===== config.mk =====
export PLATFORM = asap7
export DESIGN_NAME = alu_seq_flat
export DESIGN_NICKNAME = d
export VERILOG_FILES = /design/src/rtl/alu_seq_if.sv /design/src/rtl/alu_seq.sv /design/src/flat_wrapper.sv
export SDC_FILE = /design/constraint.sdc
export NUM_CORES = 1
export LEC_CHECK = 0
export ABC_AREA = 1
export BUFFER_PORTS_ARGS = -buffer_cell BUFx2_ASAP7_75t_R
export CORE_ASPECT_RATIO = 0.8
export CORE_MARGIN = 1
export CORE_UTILIZATION = 50
export CORNER = WC
export DETAILED_ROUTE_END_ITERATION = 16
export PLACE_DENSITY = 0.77
export SYNTH_ARGS = -nofsm -noshare
export SYNTH_HDL_FRONTEND = slang
export SYNTH_SLANG_ARGS = --single-unit

===== constraint.sdc =====
# times in ps, capacitances in fF
create_clock -name clk -period 1610 [get_ports clk]
set_input_delay 322 -clock clk [delete_from_list [all_inputs] [get_ports clk]]
set_output_delay 322 -clock clk [all_outputs]
set_load 0.5 [all_outputs]

===== src/rtl/alu_seq_if.sv =====
// Command/response bundle for alu_seq: decode-side master, sequencer-side slave.
interface alu_seq_if;
  logic       cmd_valid;
  logic       cmd_ready;
  logic       cmd_load;
  logic [2:0] cmd_op;
  logic [7:0] cmd_data;
  logic [2:0] cmd_cnt;
  logic       rsp_valid;
  logic       rsp_ready;
  logic [7:0] acc;
  logic [3:0] flags;
  logic       busy;

  modport master (
    output cmd_valid, cmd_load, cmd_op, cmd_data, cmd_cnt, rsp_ready,
    input  cmd_ready, rsp_valid, acc, flags, busy
  );

  modport slave (
    input  cmd_valid, cmd_load, cmd_op, cmd_data, cmd_cnt, rsp_ready,
    output cmd_ready, rsp_valid, acc, flags, busy
  );
endinterface


===== src/rtl/alu_seq.sv =====
// Multi-cycle sequencer around an 8-bit ALU: applies one op 1..8 times to the
// accumulator and keeps 8085-style {S,Z,P,CY} flags.
module alu_seq #(
  parameter logic [7:0] RESET_ACC = 8'h00
) (
  input logic       clk,
  input logic       rst_n,
  alu_seq_if.slave  bus
);

  typedef enum logic [1:0] {IDLE, EXEC, RESP} state_e;

  state_e     state_q, state_d;
  logic [7:0] acc_q, acc_d;
  logic [7:0] data_q, data_d;
  logic [3:0] flags_q, flags_d;
  logic [2:0] op_q, op_d;
  logic [2:0] rem_q, rem_d;

  logic [8:0] sum;
  logic [7:0] alu_r;
  logic       cy;
  logic       szp_upd;
  logic       cy_upd;

  // ALU datapath; carry/borrow is derived here since the ALU itself is 8-bit only
  always_comb begin
    sum     = {1'b0, acc_q} + {1'b0, data_q};
    alu_r   = '0;
    cy      = 1'b0;
    szp_upd = 1'b0;
    cy_upd  = 1'b0;
    case (op_q)
      3'b000: begin alu_r = sum[7:0];            cy = sum[8];         szp_upd = 1'b1; cy_upd = 1'b1; end
      3'b001: begin alu_r = acc_q - data_q;      cy = acc_q < data_q; szp_upd = 1'b1; cy_upd = 1'b1; end
      3'b010: begin alu_r = {acc_q[6:0], acc_q[7]}; cy = acc_q[7];    cy_upd = 1'b1; end
      3'b011: begin alu_r = {acc_q[0], acc_q[7:1]}; cy = acc_q[0];    cy_upd = 1'b1; end
      3'b100: begin alu_r = acc_q & data_q;      szp_upd = 1'b1; cy_upd = 1'b1; end
      3'b101: begin alu_r = acc_q | data_q;      szp_upd = 1'b1; cy_upd = 1'b1; end
      3'b110: begin alu_r = acc_q ^ data_q;      szp_upd = 1'b1; cy_upd = 1'b1; end
      default: alu_r = ~acc_q;
    endcase
  end

  always_comb begin
    state_d = state_q;
    acc_d   = acc_q;
    data_d  = data_q;
    flags_d = flags_q;
    op_d    = op_q;
    rem_d   = rem_q;
    case (state_q)
      IDLE: begin
        if (bus.cmd_valid) begin
          op_d   = bus.cmd_op;
          data_d = bus.cmd_data;
          rem_d  = bus.cmd_cnt;
          if (bus.cmd_load) begin
            acc_d   = bus.cmd_data;
            state_d = RESP;
          end else begin
            state_d = EXEC;
          end
        end
      end
      EXEC: begin
        acc_d = alu_r;
        if (szp_upd) flags_d[3:1] = {alu_r[7], alu_r == 8'h00, ~^alu_r};
        if (cy_upd)  flags_d[0]   = cy;
        if (rem_q == 3'd0) state_d = RESP;
        else               rem_d   = rem_q - 3'd1;
      end
      RESP: begin
        if (bus.rsp_ready) state_d = IDLE;
      end
      default: state_d = IDLE;
    endcase
  end

  always_ff @(posedge clk or negedge rst_n) begin
    if (!rst_n) begin
      state_q <= IDLE;
      acc_q   <= RESET_ACC;
      data_q  <= '0;
      flags_q <= '0;
      op_q    <= '0;
      rem_q   <= '0;
    end else begin
      state_q <= state_d;
      acc_q   <= acc_d;
      data_q  <= data_d;
      flags_q <= flags_d;
      op_q    <= op_d;
      rem_q   <= rem_d;
    end
  end

  assign bus.cmd_ready = (state_q == IDLE);
  assign bus.rsp_valid = (state_q == RESP);
  assign bus.busy      = (state_q != IDLE);
  assign bus.acc       = acc_q;
  assign bus.flags     = flags_q;

endmodule


===== src/flat_wrapper.sv =====
// flat-port wrapper written by rule: the top's interface ports become plain ports
module alu_seq_flat 
#(
  parameter logic [7:0] RESET_ACC = 8'h00
)
  (clk, rst_n, bus_cmd_valid, bus_cmd_load, bus_cmd_op, bus_cmd_data, bus_cmd_cnt, bus_rsp_ready, bus_cmd_ready, bus_rsp_valid, bus_acc, bus_flags, bus_busy);
  alu_seq_if bus_i ();
  input logic clk;
  input logic rst_n;
  input wire logic [$bits(bus_i.cmd_valid)-1:0] bus_cmd_valid;
  input wire logic [$bits(bus_i.cmd_load)-1:0] bus_cmd_load;
  input wire logic [$bits(bus_i.cmd_op)-1:0] bus_cmd_op;
  input wire logic [$bits(bus_i.cmd_data)-1:0] bus_cmd_data;
  input wire logic [$bits(bus_i.cmd_cnt)-1:0] bus_cmd_cnt;
  input wire logic [$bits(bus_i.rsp_ready)-1:0] bus_rsp_ready;
  output wire logic [$bits(bus_i.cmd_ready)-1:0] bus_cmd_ready;
  output wire logic [$bits(bus_i.rsp_valid)-1:0] bus_rsp_valid;
  output wire logic [$bits(bus_i.acc)-1:0] bus_acc;
  output wire logic [$bits(bus_i.flags)-1:0] bus_flags;
  output wire logic [$bits(bus_i.busy)-1:0] bus_busy;
  assign bus_i.cmd_valid = bus_cmd_valid;
  assign bus_i.cmd_load = bus_cmd_load;
  assign bus_i.cmd_op = bus_cmd_op;
  assign bus_i.cmd_data = bus_cmd_data;
  assign bus_i.cmd_cnt = bus_cmd_cnt;
  assign bus_i.rsp_ready = bus_rsp_ready;
  assign bus_cmd_ready = bus_i.cmd_ready;
  assign bus_rsp_valid = bus_i.rsp_valid;
  assign bus_acc = bus_i.acc;
  assign bus_flags = bus_i.flags;
  assign bus_busy = bus_i.busy;
  alu_seq #(.RESET_ACC(RESET_ACC)) u_core (.clk(clk), .rst_n(rst_n), .bus(bus_i));
endmodule

---- Yosys cells after proc, flatten, opt, wreduce, memory -nomap -nowiden ----
Index checks and enable logic that the tools add are counted.
operators by class
  bitwise logic cells ..................... 4
  order comparisons ....................... 1
  multiplexer cells ....................... 15
  equal/unequal tests ..................... 13
  add/subtract/negate cells ............... 3
  reduce and logical (&&, ||, !) cells .... 15
operators with widths
  kind                                                                    count
  8-bit one-hot mux with 7 select lines                                   1
  8-bit 2-to-1 mux                                                        2
  8-bit one-hot mux with 2 select lines                                   1
  8-bit by 8-bit adder with 9-bit output                                  1
  3-bit equality test (second input constant)                             3
  3-bit AND reduction                                                     3
  8-bit bitwise AND                                                       1
  8-bit logical NOT                                                       1
  8-bit less-than comparator                                              1
  2-bit 2-to-1 mux                                                        4
  2-bit != test (second input constant)                                   4
  8-bit inverter                                                          1
  8-bit OR                                                                1
  8-bit XNOR reduction                                                    1
  8-bit subtractor                                                        1
  8-bit XOR                                                               1
  7-bit OR reduction                                                      1
  3-bit by 2-bit equality test with 1-bit output (second input constant)  2
  3-bit logical NOT                                                       2
  3-bit 2-to-1 mux                                                        2
  2-bit one-hot mux with 3 select lines                                   1
  3-bit one-hot mux with 2 select lines                                   1
  2-bit AND reduction                                                     3
  5-bit OR reduction                                                      1
  other kinds (9)                                                         11
word-level totals
  register bits ........................... 28
  output and inout port bits .............. 15
  input port bits ......................... 19

---- Longest topological paths before layout ----
Gate-level depths: netlist of the first run.
  depth after elaboration ................. 4
  mapped depth ............................ 16
  gate-level depth less buffers ........... 15

---- Worst setup path before layout of the first run ----
OpenSTA, ideal clock, no wires.
  path type ............................... reg-to-reg
  start ................................... register u_core.data_q[1]
  end ..................................... register u_core.flags_q[1], in the netlist u_core.bus.flags[1]
  path slack .............................. 940.5 ps
  buffers on the path ..................... 0
  clock period less this slack ............ 669.5 ps
  arrival ................................. 633.2 ps
  data required time ...................... 1573.7 ps
  stages on the path, launching flop included .. 16
  cells stage by stage .................... DFFASRHQNx1 > INVx2 > FAx1 > INVx1 > FAx1 > INVx1 > AO22x1 > NOR2x1 > NAND2x1 > NOR2x1 > XNOR2x2 > XOR2x2 > INVx1 > OAI21x1 > NAND2x1 > AOI21x1
on the way
  cells in the longest elaborated chain, start to end .. 3
  elaborated cells on any way between the ends .. 7
ends and longest elaborated chain
  element                                    RTL line       source
  from (decl)                                alu_seq.sv:15  logic [7:0] data_q, data_d;
  from (signal assigned)                     alu_seq.sv:91  data_q <= data_d;
  8-bit subtractor (tied with other cells)   alu_seq.sv:35  3'b001: begin alu_r = acc_q - data_q; cy = acc_q < data_q; szp_upd = 1'b1; cy_upd = 1'b1; end
  8-bit one-hot mux with 7 select lines (*)  alu_seq.sv:33  case (op_q)
  8-bit XNOR reduction (*)                   alu_seq.sv:68  if (szp_upd) flags_d[3:1] = {alu_r[7], alu_r == 8'h00, ~^alu_r};
  to (signal assigned)                       alu_seq.sv:92  flags_q <= flags_d;
  to (decl)                                  alu_seq.sv:16  logic [3:0] flags_q, flags_d;
Mark *: on every way between the ends. The rest lies on a longest branch, timed or not.
A chain may end at the register's enable or synchronous reset.

---- Worst setup path in the final report of the first run ----
Same ends and word-level chain as after synthesis.

==> out/metrics.yaml, run 1 <==
critical_path:
  critPathKind: "flop to flop"
  crit_fanout: 5
  end_kind: "flop"
  ff2ff_setup_slack_ps: 892
  worstPathArrival_ps: 776
  cp.required_ps: 1669
  crit_path_start_kind: "flop"
logic_synthesis:
  syn_inst: 413
  ys_seq_elements: 28
  synth_cell_type_count: 38
  yosysTopAreaCell: "DFFASRHQNx1"
  netlist_area_um2: 48.9
  yosysWarnings: 1
  synth.top_cell.area_share: 0.217
  synth.area.top_cells: "DFFASRHQNx1 (22%), NAND2x1 (8.8%), NOR2x1 (8.1%)"
  ys_seq_area_frac: 0.217
  avgSynthCellArea_um2: 0.118
timing:
  period_needed_ps: 718
  maxSlewHeadroom: 0.425
  tightest_slew_ps: 184
  final-setup-viol-count: 0
  final.setup_skew_ps: 6.42
  hold_viol: 0
  max_freq_ghz: 1.39
  tns_ps: 0
  setup_ws_ps: 892
  rsz0062_at_grt: "no"
  slew_violations: 0
  period_share: 0.446
detailed_routing:
  via_count: 3651
  detail_route.iter0.violations: 55
  viasPerCell: 6.99
  drc: 0
  drt-pass1-iter-count: 4
  ant_nets: 0
  drt_wl_total_mm: 1.04
  avgRoutedWirePerCell_um: 1.98
finish:
  area.growth.synth_to_final_pct: 7.79
  nNetsFinal: 480
  final_cell_mix: "INVx1 (49), NAND2x1 (49), NOR2x1 (45)"
  fin_cells: 522
  antennaDiodeCount: 0
  drive_gt1_frac: 0.264
  fill_cells: 523
grt:
  grt_pass1_wl_mm: 1.67
  grt_overflow: 0
  grt_max_degree: 29
  grt_util_all_layers: 0.0913
  grt_pass1_vias: 3375
clock_tree:
  clk_pin_slew_ps: 45
  htree_levels: 1
  cts_setup_buffers: 0
  ctsResizeCount: 0
  clock_latency_ps: 80
  clock_sinks: 28
  cts_tree: "done"
  cts_hold_buf: 0
  cts_buffers: 3
  clock-root-buffer: "BUFx4"
  clock_path_buffers: 2
min_path:
  hold_path.class: "flop to flop"
placed_design:
  portBuffers: 33
  dp_slack_ps: 896
  place_congestion: 0.649
  dp_hpwl_um: 855
  dp_cells: 518
die:
  ioPinCount: 34
  start_util: 0.513
  die_x_um: 13.1
  rows: 32
  die_area_um2: 142
  fp.coreArea_um2: 95.2
  die_height_um: 10.8
outcome:
  outcome: "complete, no violations"
flow_run:
  cap_violations: 0
metal layers:
layer,global-route usage,wire [µm],vias up
M3,0.167,483,258
M6,0,0,0
M7,0,0,-
M1,-,-,1400
M2,0.246,410,1966
M4,0.0234,122,27
M5,0.0117,19,0
worst paths after layout:
check,startpoint,to,cells after the start
setup / recovery,u_core.data_q[1],u_core.bus.flags[1],15
hold / removal,u_core.bus.flags[2],u_core.bus.flags[2],1
setup reg to reg,u_core.data_q[1],u_core.bus.flags[1],15
hold reg to reg,u_core.bus.flags[2],u_core.bus.flags[2],1
max in group asynchronous,rst_n,u_core.data_q[7],1
min in group asynchronous,rst_n,u_core.data_q[6],1
layout make-up:
type                            count  area [µm²]  share of cell area
Tie cell                           28        1.22              0.0232
Inverter                           66        3.21              0.0609
Clock buffer                        4       0.481             0.00913
Tap cell                           64        1.87              0.0354
Multi-Input combinational cell    298        32.8               0.623
Sequential cell                    28        10.6               0.201
Timing Repair Buffer               34        2.48              0.0471
cells in the mapped netlist (all sizes together):
| cell | n |
|---|---|
| AO22 | 6 |
| OAI22 | 3 |
| BUF | 20 |
| AND2 | 9 |
| OA211 | 1 |
| NOR2 | 52 |
| NOR3 | 7 |
| DFFASRHQN | 28 |
| TIEHI | 1 |
| AOI21 | 28 |
| OR2 | 1 |
| AO21 | 31 |
| OR5 | 1 |
| OR3 | 5 |
| AND3 | 8 |
| OA21 | 21 |
| FA | 2 |
| NAND3 | 8 |
| NAND2 | 56 |
| AO32 | 1 |
| AND5 | 1 |
| OAI21 | 27 |
| AOI22 | 12 |
| INV | 66 |
| OA22 | 2 |
| XNOR2 | 5 |
| XOR2 | 11 |
state kept, by name, summed over array words and instances, names as in the netlist:
signal,cells
u_core.bus.flags,4
u_core.op_q,3
u_core.bus.acc,8
u_core.rem_q,3
u_core.state_q,2
u_core.data_q,8
worst max-delay path, stage by stage, from the launching register on:
cell         delay [ps]
DFFASRHQNx1         128
INVx2                47
FAx1                 64
INVx1                36
FAx1                123
INVx1                20
AO22x1               39
NOR2x1               21
NAND2x1              24
NOR2x1               23
XNOR2x2              44
XOR2x2               58
INVx1                20
OAI21x1              15
NAND2x1              18
AOI21x1              17
per-stage QoR:
| step | hold slack (ps) | area, µm² | util |
|---|---|---|---|
| final | 84.1 | 52.7 | 0.553 |
| after global routing | 87.4 | 52.7 | 0.553 |
| after CTS | 84.8 | 52.7 | 0.553 |
| after detailed placement | 84.4 | 52.2 | 0.548 |
| after global placement | 81.6 | 52.2 | 0.548 |
| after floorplan | 78.8 | 50.1 | - |
cells by family after synthesis:
kind of cell	share of synthesized area
compound gates	0.302
fa+ha+maj	0.00835
simple gates	0.308
other cells	0.000895
buf+inv	0.111
xor+xnor	0.0525
flops	0.217
Power of run 1 is left out: the tool's default activity adds up to more than one toggle a clock period on the data nets, which glitch-free logic cannot reach.
==> run 2, diff against run 1 <==
PLACE_DENSITY = 0.79   (was 0.77)
clock period = 610 ps   (was 1610 ps; I/O delays follow)
==> run 2 against run 1 <==
Cell count rose by 7.7%; setup slack got worse by 890 ps; non-clock buffer count rose by 40; design area rose by 6.0%; critical endpoint unchanged; the flow now finishes with violations (setup timing); wire length rose by 4.8%; worst hold slack got worse by 37 ps; fmax rose by 17%; first-iteration DRC count rose by 3.6%; core utilization rose by 3.3 points; critical path depth rose by 1.
==> out/metrics.yaml, run 2 (same netlist as run 1, synthesis figures left out) <==
outcome:
  outcome: "complete, but fails checks"
  violations: "setup timing"
clock_tree:
  clock_sinks: 28
  clk_pin_slew_ps: 44
  clock-root-buffer: "BUFx4"
  cts_tree: "done"
  cts_buffers: 3
  cts_hold_buf: 0
  htree_levels: 1
  clock_latency_ps: 82
  clock_path_buffers: 2
critical_path:
  slowest_stage: "DFFASRHQNx1"
  cp.required_ps: 668
  worstPathArrival_ps: 669
  crit_chain: "INVx5 > FAx1 > BUFx2 > BUFx2 > OAI21x1 > AOI21x1 > OAI21x1 > NAND2x1 > INVx1 > OAI21x1 > NOR2x2 > AOI21x1 > OAI21x1 > NAND3x2 > NAND2x1 > AOI21x1"
  slowest_delay_ps: 115
  critPathKind: "flop to flop"
  crit_path_start_kind: "flop"
  crit_fanout: 5
  cp_common_cell: "OAI21x1"
  end_kind: "flop"
timing:
  setup_ws_ps: -1.28
  period_needed_ps: 611
  slew_violations: 0
  final.setup_skew_ps: 6.00
  tightest_slew_ps: 194
  hold_viol: 0
  final-setup-viol-count: 1
  maxSlewHeadroom: 0.395
  max_freq_ghz: 1.64
  period_share: 1.00
  rsz0062_at_grt: "yes"
grt:
  grt_pass1_wl_mm: 1.74
  grt_max_degree: 29
  grt_util_all_layers: 0.0949
  grt_overflow: 0
  grt_pass1_vias: 3507
detailed_routing:
  drt-pass1-iter-count: 4
  wl_m4_um: 142
  drt-m2-wl_um: 410
  drc: 0
  ant_nets: 0
  m3_length_um: 515
  detail_route.iter0.violations: 57
  via_count: 3890
  drt_wl_total_mm: 1.09
  avgRoutedWirePerCell_um: 1.93
  viasPerCell: 6.92
placed_design:
  place_congestion: 0.629
  dp_hpwl_um: 900
  portBuffers: 33
  dp_slack_ps: -0.479
finish:
  nNetsFinal: 520
  area.growth.synth_to_final_pct: 14.3
  drive_gt1_frac: 0.329
  final_common_cell: "BUFx2"
  final_cell_mix: "BUFx2 (69), INVx1 (48), NAND2x1 (48)"
  antennaDiodeCount: 0
die:
  die_height_um: 10.8
  fp.coreArea_um2: 95.2
  die_x_um: 13.1
  start_util: 0.513
  die_area_um2: 142
  ioPinCount: 34
  rows: 32
min_path:
  hold_path.class: "primary input to flop"
flow_run:
  cap_violations: 0
## run 2: repair_timing
item                       in CTS  in global routing
setup endpoints to repair       1                  2
pin swaps                       1                  7
resized for setup               0                  3
setup buffers                   0                  3
## run 2: layout make-up
class	count	area [µm²]
Clock buffer	4	0.481
Fill cell	506	39.3
Inverter	66	3.22
Multi-Input combinational cell	298	32.9
Sequential cell	28	10.6
Tap cell	64	1.87
Tie cell	28	1.22
Timing Repair Buffer	74	5.55
## run 2: stage by stage
stage	util	hold slack [ps]	setup TNS [ps]	std cells	instance area, µm²
after global placement	0.579	82.4	0	555	55.1
final	0.587	47.3	-1.28	562	55.8
after floorplan	-	78.8	-54.7	440	50.1
after detailed placement	0.579	84.5	-0.479	555	55.1
after global routing	0.587	44.7	-19.6	562	55.8
after CTS	0.584	46.2	0	559	55.6
## run 2: routing by layer
layer  track usage  part of all wire  vias up
M7               0                 0        -
M6               0                 0        0
M5          0.0140             0.016        0
M4          0.0232              0.13       19
M3           0.177              0.47      292
M2           0.250              0.38     2099
M1               -                 -     1480
## run 2: path summary, 6_finish.rpt
path / cells past startpoint / slack [ps] / start / to
worst min register to register: 1 / 85 / u_core.rem_q[1] / u_core.rem_q[1]
worst min-delay path: 2 / 47 / bus_cmd_load / u_core.state_q[0]
min in group asynchronous: 1 / 68 / rst_n / u_core.rem_q[0]
max in group asynchronous: 1 / 498 / rst_n / u_core.bus.acc[5]
worst max register to register: 16 / -1 / u_core.bus.acc[1] / u_core.bus.flags[1]
worst max-delay path: 16 / -1 / u_core.bus.acc[1] / u_core.bus.flags[1]
## run 2: critical path: cells and delay by family (launching register included)
| kind | cells | cell delay (ps) |
|---|---|---|
| fa+ha+maj | 1 | 51 |
| compound gates | 7 | 194 |
| buf+inv | 4 | 114 |
| flops | 1 | 115 |
| simple gates | 4 | 111 |
Power of run 2 is left out for the same reason.
==> run 3, diff against run 2 <==
CORE_UTILIZATION = 55   (was 50)
PLACE_DENSITY = 0.85   (was 0.79)
==> run 3 against run 2 <==
The flow still finishes with violations (setup timing); first-iteration DRC count increased by 75%; setup slack got worse by 2.4 ps; worst hold slack lost 7.2 ps; cell count is 1.4% lower; core utilization increased by 6.5 points; die area fell by 7.6%; sequential cell count unchanged; wire length grew 0.74%; clock skew is 2.5 ps higher; sequential share of layout area grew 0.18 points; critical path depth fell by 1; via count up 0.21%; critical path type unchanged.
==> out/metrics.yaml, run 3 (same netlist as run 1, synthesis figures left out) <==
outcome:
  outcome: "complete, but fails checks"
  violations: "setup timing"
finish:
  final_common_cell: "BUFx2"
  drive_gt1_frac: 0.322
  nNetsFinal: 516
  antennaDiodeCount: 0
  fill_cells: 458
  area.growth.synth_to_final_pct: 13.2
  final_cell_mix: "BUFx2 (67), INVx1 (48), NAND2x1 (48)"
detailed_routing:
  ant_nets: 0
  drt_wl_total_mm: 1.09
  avgRoutedWirePerCell_um: 1.97
  detail_route.iter0.violations: 100
  viasPerCell: 7.04
  drt-pass1-iter-count: 3
  via_count: 3898
  drc: 0
timing:
  slew_violations: 0
  hold_viol: 0
  tns_ps: -3.66
  period_share: 1.01
  setup_ws_ps: -3.66
  rsz0062_at_grt: "yes"
  max_freq_ghz: 1.63
  final-setup-viol-count: 1
  tightest_slew_ps: 197
  maxSlewHeadroom: 0.385
  period_needed_ps: 614
  final.setup_skew_ps: 8.46
die:
  die_x_um: 12.5
  die_height_um: 10.4
  die_area_um2: 131
  rows: 30
  fp.coreArea_um2: 84.9
  ioPinCount: 34
  start_util: 0.576
placed_design:
  place_congestion: 0.634
  dp_hpwl_um: 905
  portBuffers: 33
min_path:
  min_to: "u_core.state_q[0]"
  min_path_cells: 2
  hold_path.class: "primary input to flop"
  min_from: "bus_cmd_load"
clock_tree:
  clk_pin_slew_ps: 77
  htree_levels: 1
  cts_tree: "done"
  clock_sinks: 28
  clock-root-buffer: "BUFx2"
  clock_latency_ps: 81
  cts_buffers: 3
  clock_path_buffers: 2
grt:
  grt_overflow: 0
  grt_max_degree: 29
  grt_pass1_vias: 3549
  grt_util_all_layers: 0.104
  grt_pass1_wl_mm: 1.73
critical_path:
  critPathKind: "flop to flop"
  r2r-end: "u_core.bus.flags[1]"
  ff2ff_path_depth: 15
  cp.required_ps: 673
  rr_startpoint: "u_core.bus.acc[0]"
  end_kind: "flop"
  ff2ff_setup_slack_ps: -4
  crit_path_start_kind: "flop"
  worstPathArrival_ps: 677
  crit_fanout: 2
flow_run:
  cap_violations: 0
## run 3: changes by cell type in the layout (fill, tap and decap cells not counted)
cell,before,now
BUFx2,69,67
BUFx4,3,0
AO22x1,5,6
AO22x2,1,0
BUFx4f,1,0
BUFx3,3,5
## run 3: layer usage
layer	wire length, µm	vias to the layer above	GRT usage	part of all wire
M3	524	307	0.204	0.48
M4	145	25	0.0276	0.13
M2	397	2094	0.256	0.36
M7	0	-	0	0
M1	-	1472	-	-
M5	26	0	0.0168	0.024
M6	0	0	0	0
## run 3: worst max-delay path by stage
| stage | start | end | slack [ps] | cells past startpoint |
|---|---|---|---|---|
| 2_1_floorplan | u_core.data_q[1] | u_core.bus.flags[1] | -55 | 14 |
| 3_3_place_gp | u_core.bus.acc[1] | u_core.bus.flags[1] | 9 | 16 |
| 3_5_place_dp | u_core.bus.acc[1] | u_core.bus.flags[1] | -11 | 16 |
| 4_1_cts | u_core.bus.acc[0] | u_core.bus.flags[1] | 0.7 | 15 |
| 5_1_grt | u_core.bus.acc[0] | u_core.bus.flags[1] | -23 | 15 |
| 6_report | u_core.bus.acc[0] | u_core.bus.flags[1] | -4 | 15 |
## run 3: through the flow
step / instances / setup WS, ps / cell area, µm² / hold slack (ps) / util
4_1_cts: 553 / 0.728 / 55.2 / 40.4 / 0.651
3_3_place_gp: 548 / 9.35 / 54.7 / 82.6 / 0.645
5_1_grt: 554 / -22.9 / 55.3 / 37.3 / 0.652
2_1_floorplan: 440 / -54.7 / 50.1 / 78.8 / -
3_5_place_dp: 548 / -11.1 / 54.7 / 82.5 / 0.645
6_report: 554 / -3.66 / 55.3 / 40.1 / 0.652
## run 3: layout make-up
class | instances | area, µm² | area share
Tap cell | 60 | 1.75 | 0.0316
Inverter | 66 | 3.22 | 0.0582
Sequential cell | 28 | 10.6 | 0.192
Multi-Input combinational cell | 298 | 32.9 | 0.594
Tie cell | 28 | 1.22 | 0.0221
Timing Repair Buffer | 70 | 5.25 | 0.0949
Clock buffer | 4 | 0.394 | 0.00712
## run 3: critical path, stage by stage, from the launching register on
cell and delay (ps):
DFFASRHQNx1 113, NOR2x1 35, FAx1 41, INVx1 30, FAx1 72, INVx1 19, AO22x1 43, NOR2x1 21
NAND2x1 16, NOR2x1 22, XNOR2x2 58, XOR2x2 60, INVx2 16, OAI21x1 13, NAND2x1 18, AOI21x1 18
## run 3: repair_timing
action / CTS / global route
setup buffers: 1 / 1
pin swaps: 3 / 4
endpoints found under the setup margin: 1 / 1
resized for setup: 2 / 0
hold buffers: 0 / 0
Power of run 3 is left out for the same reason.
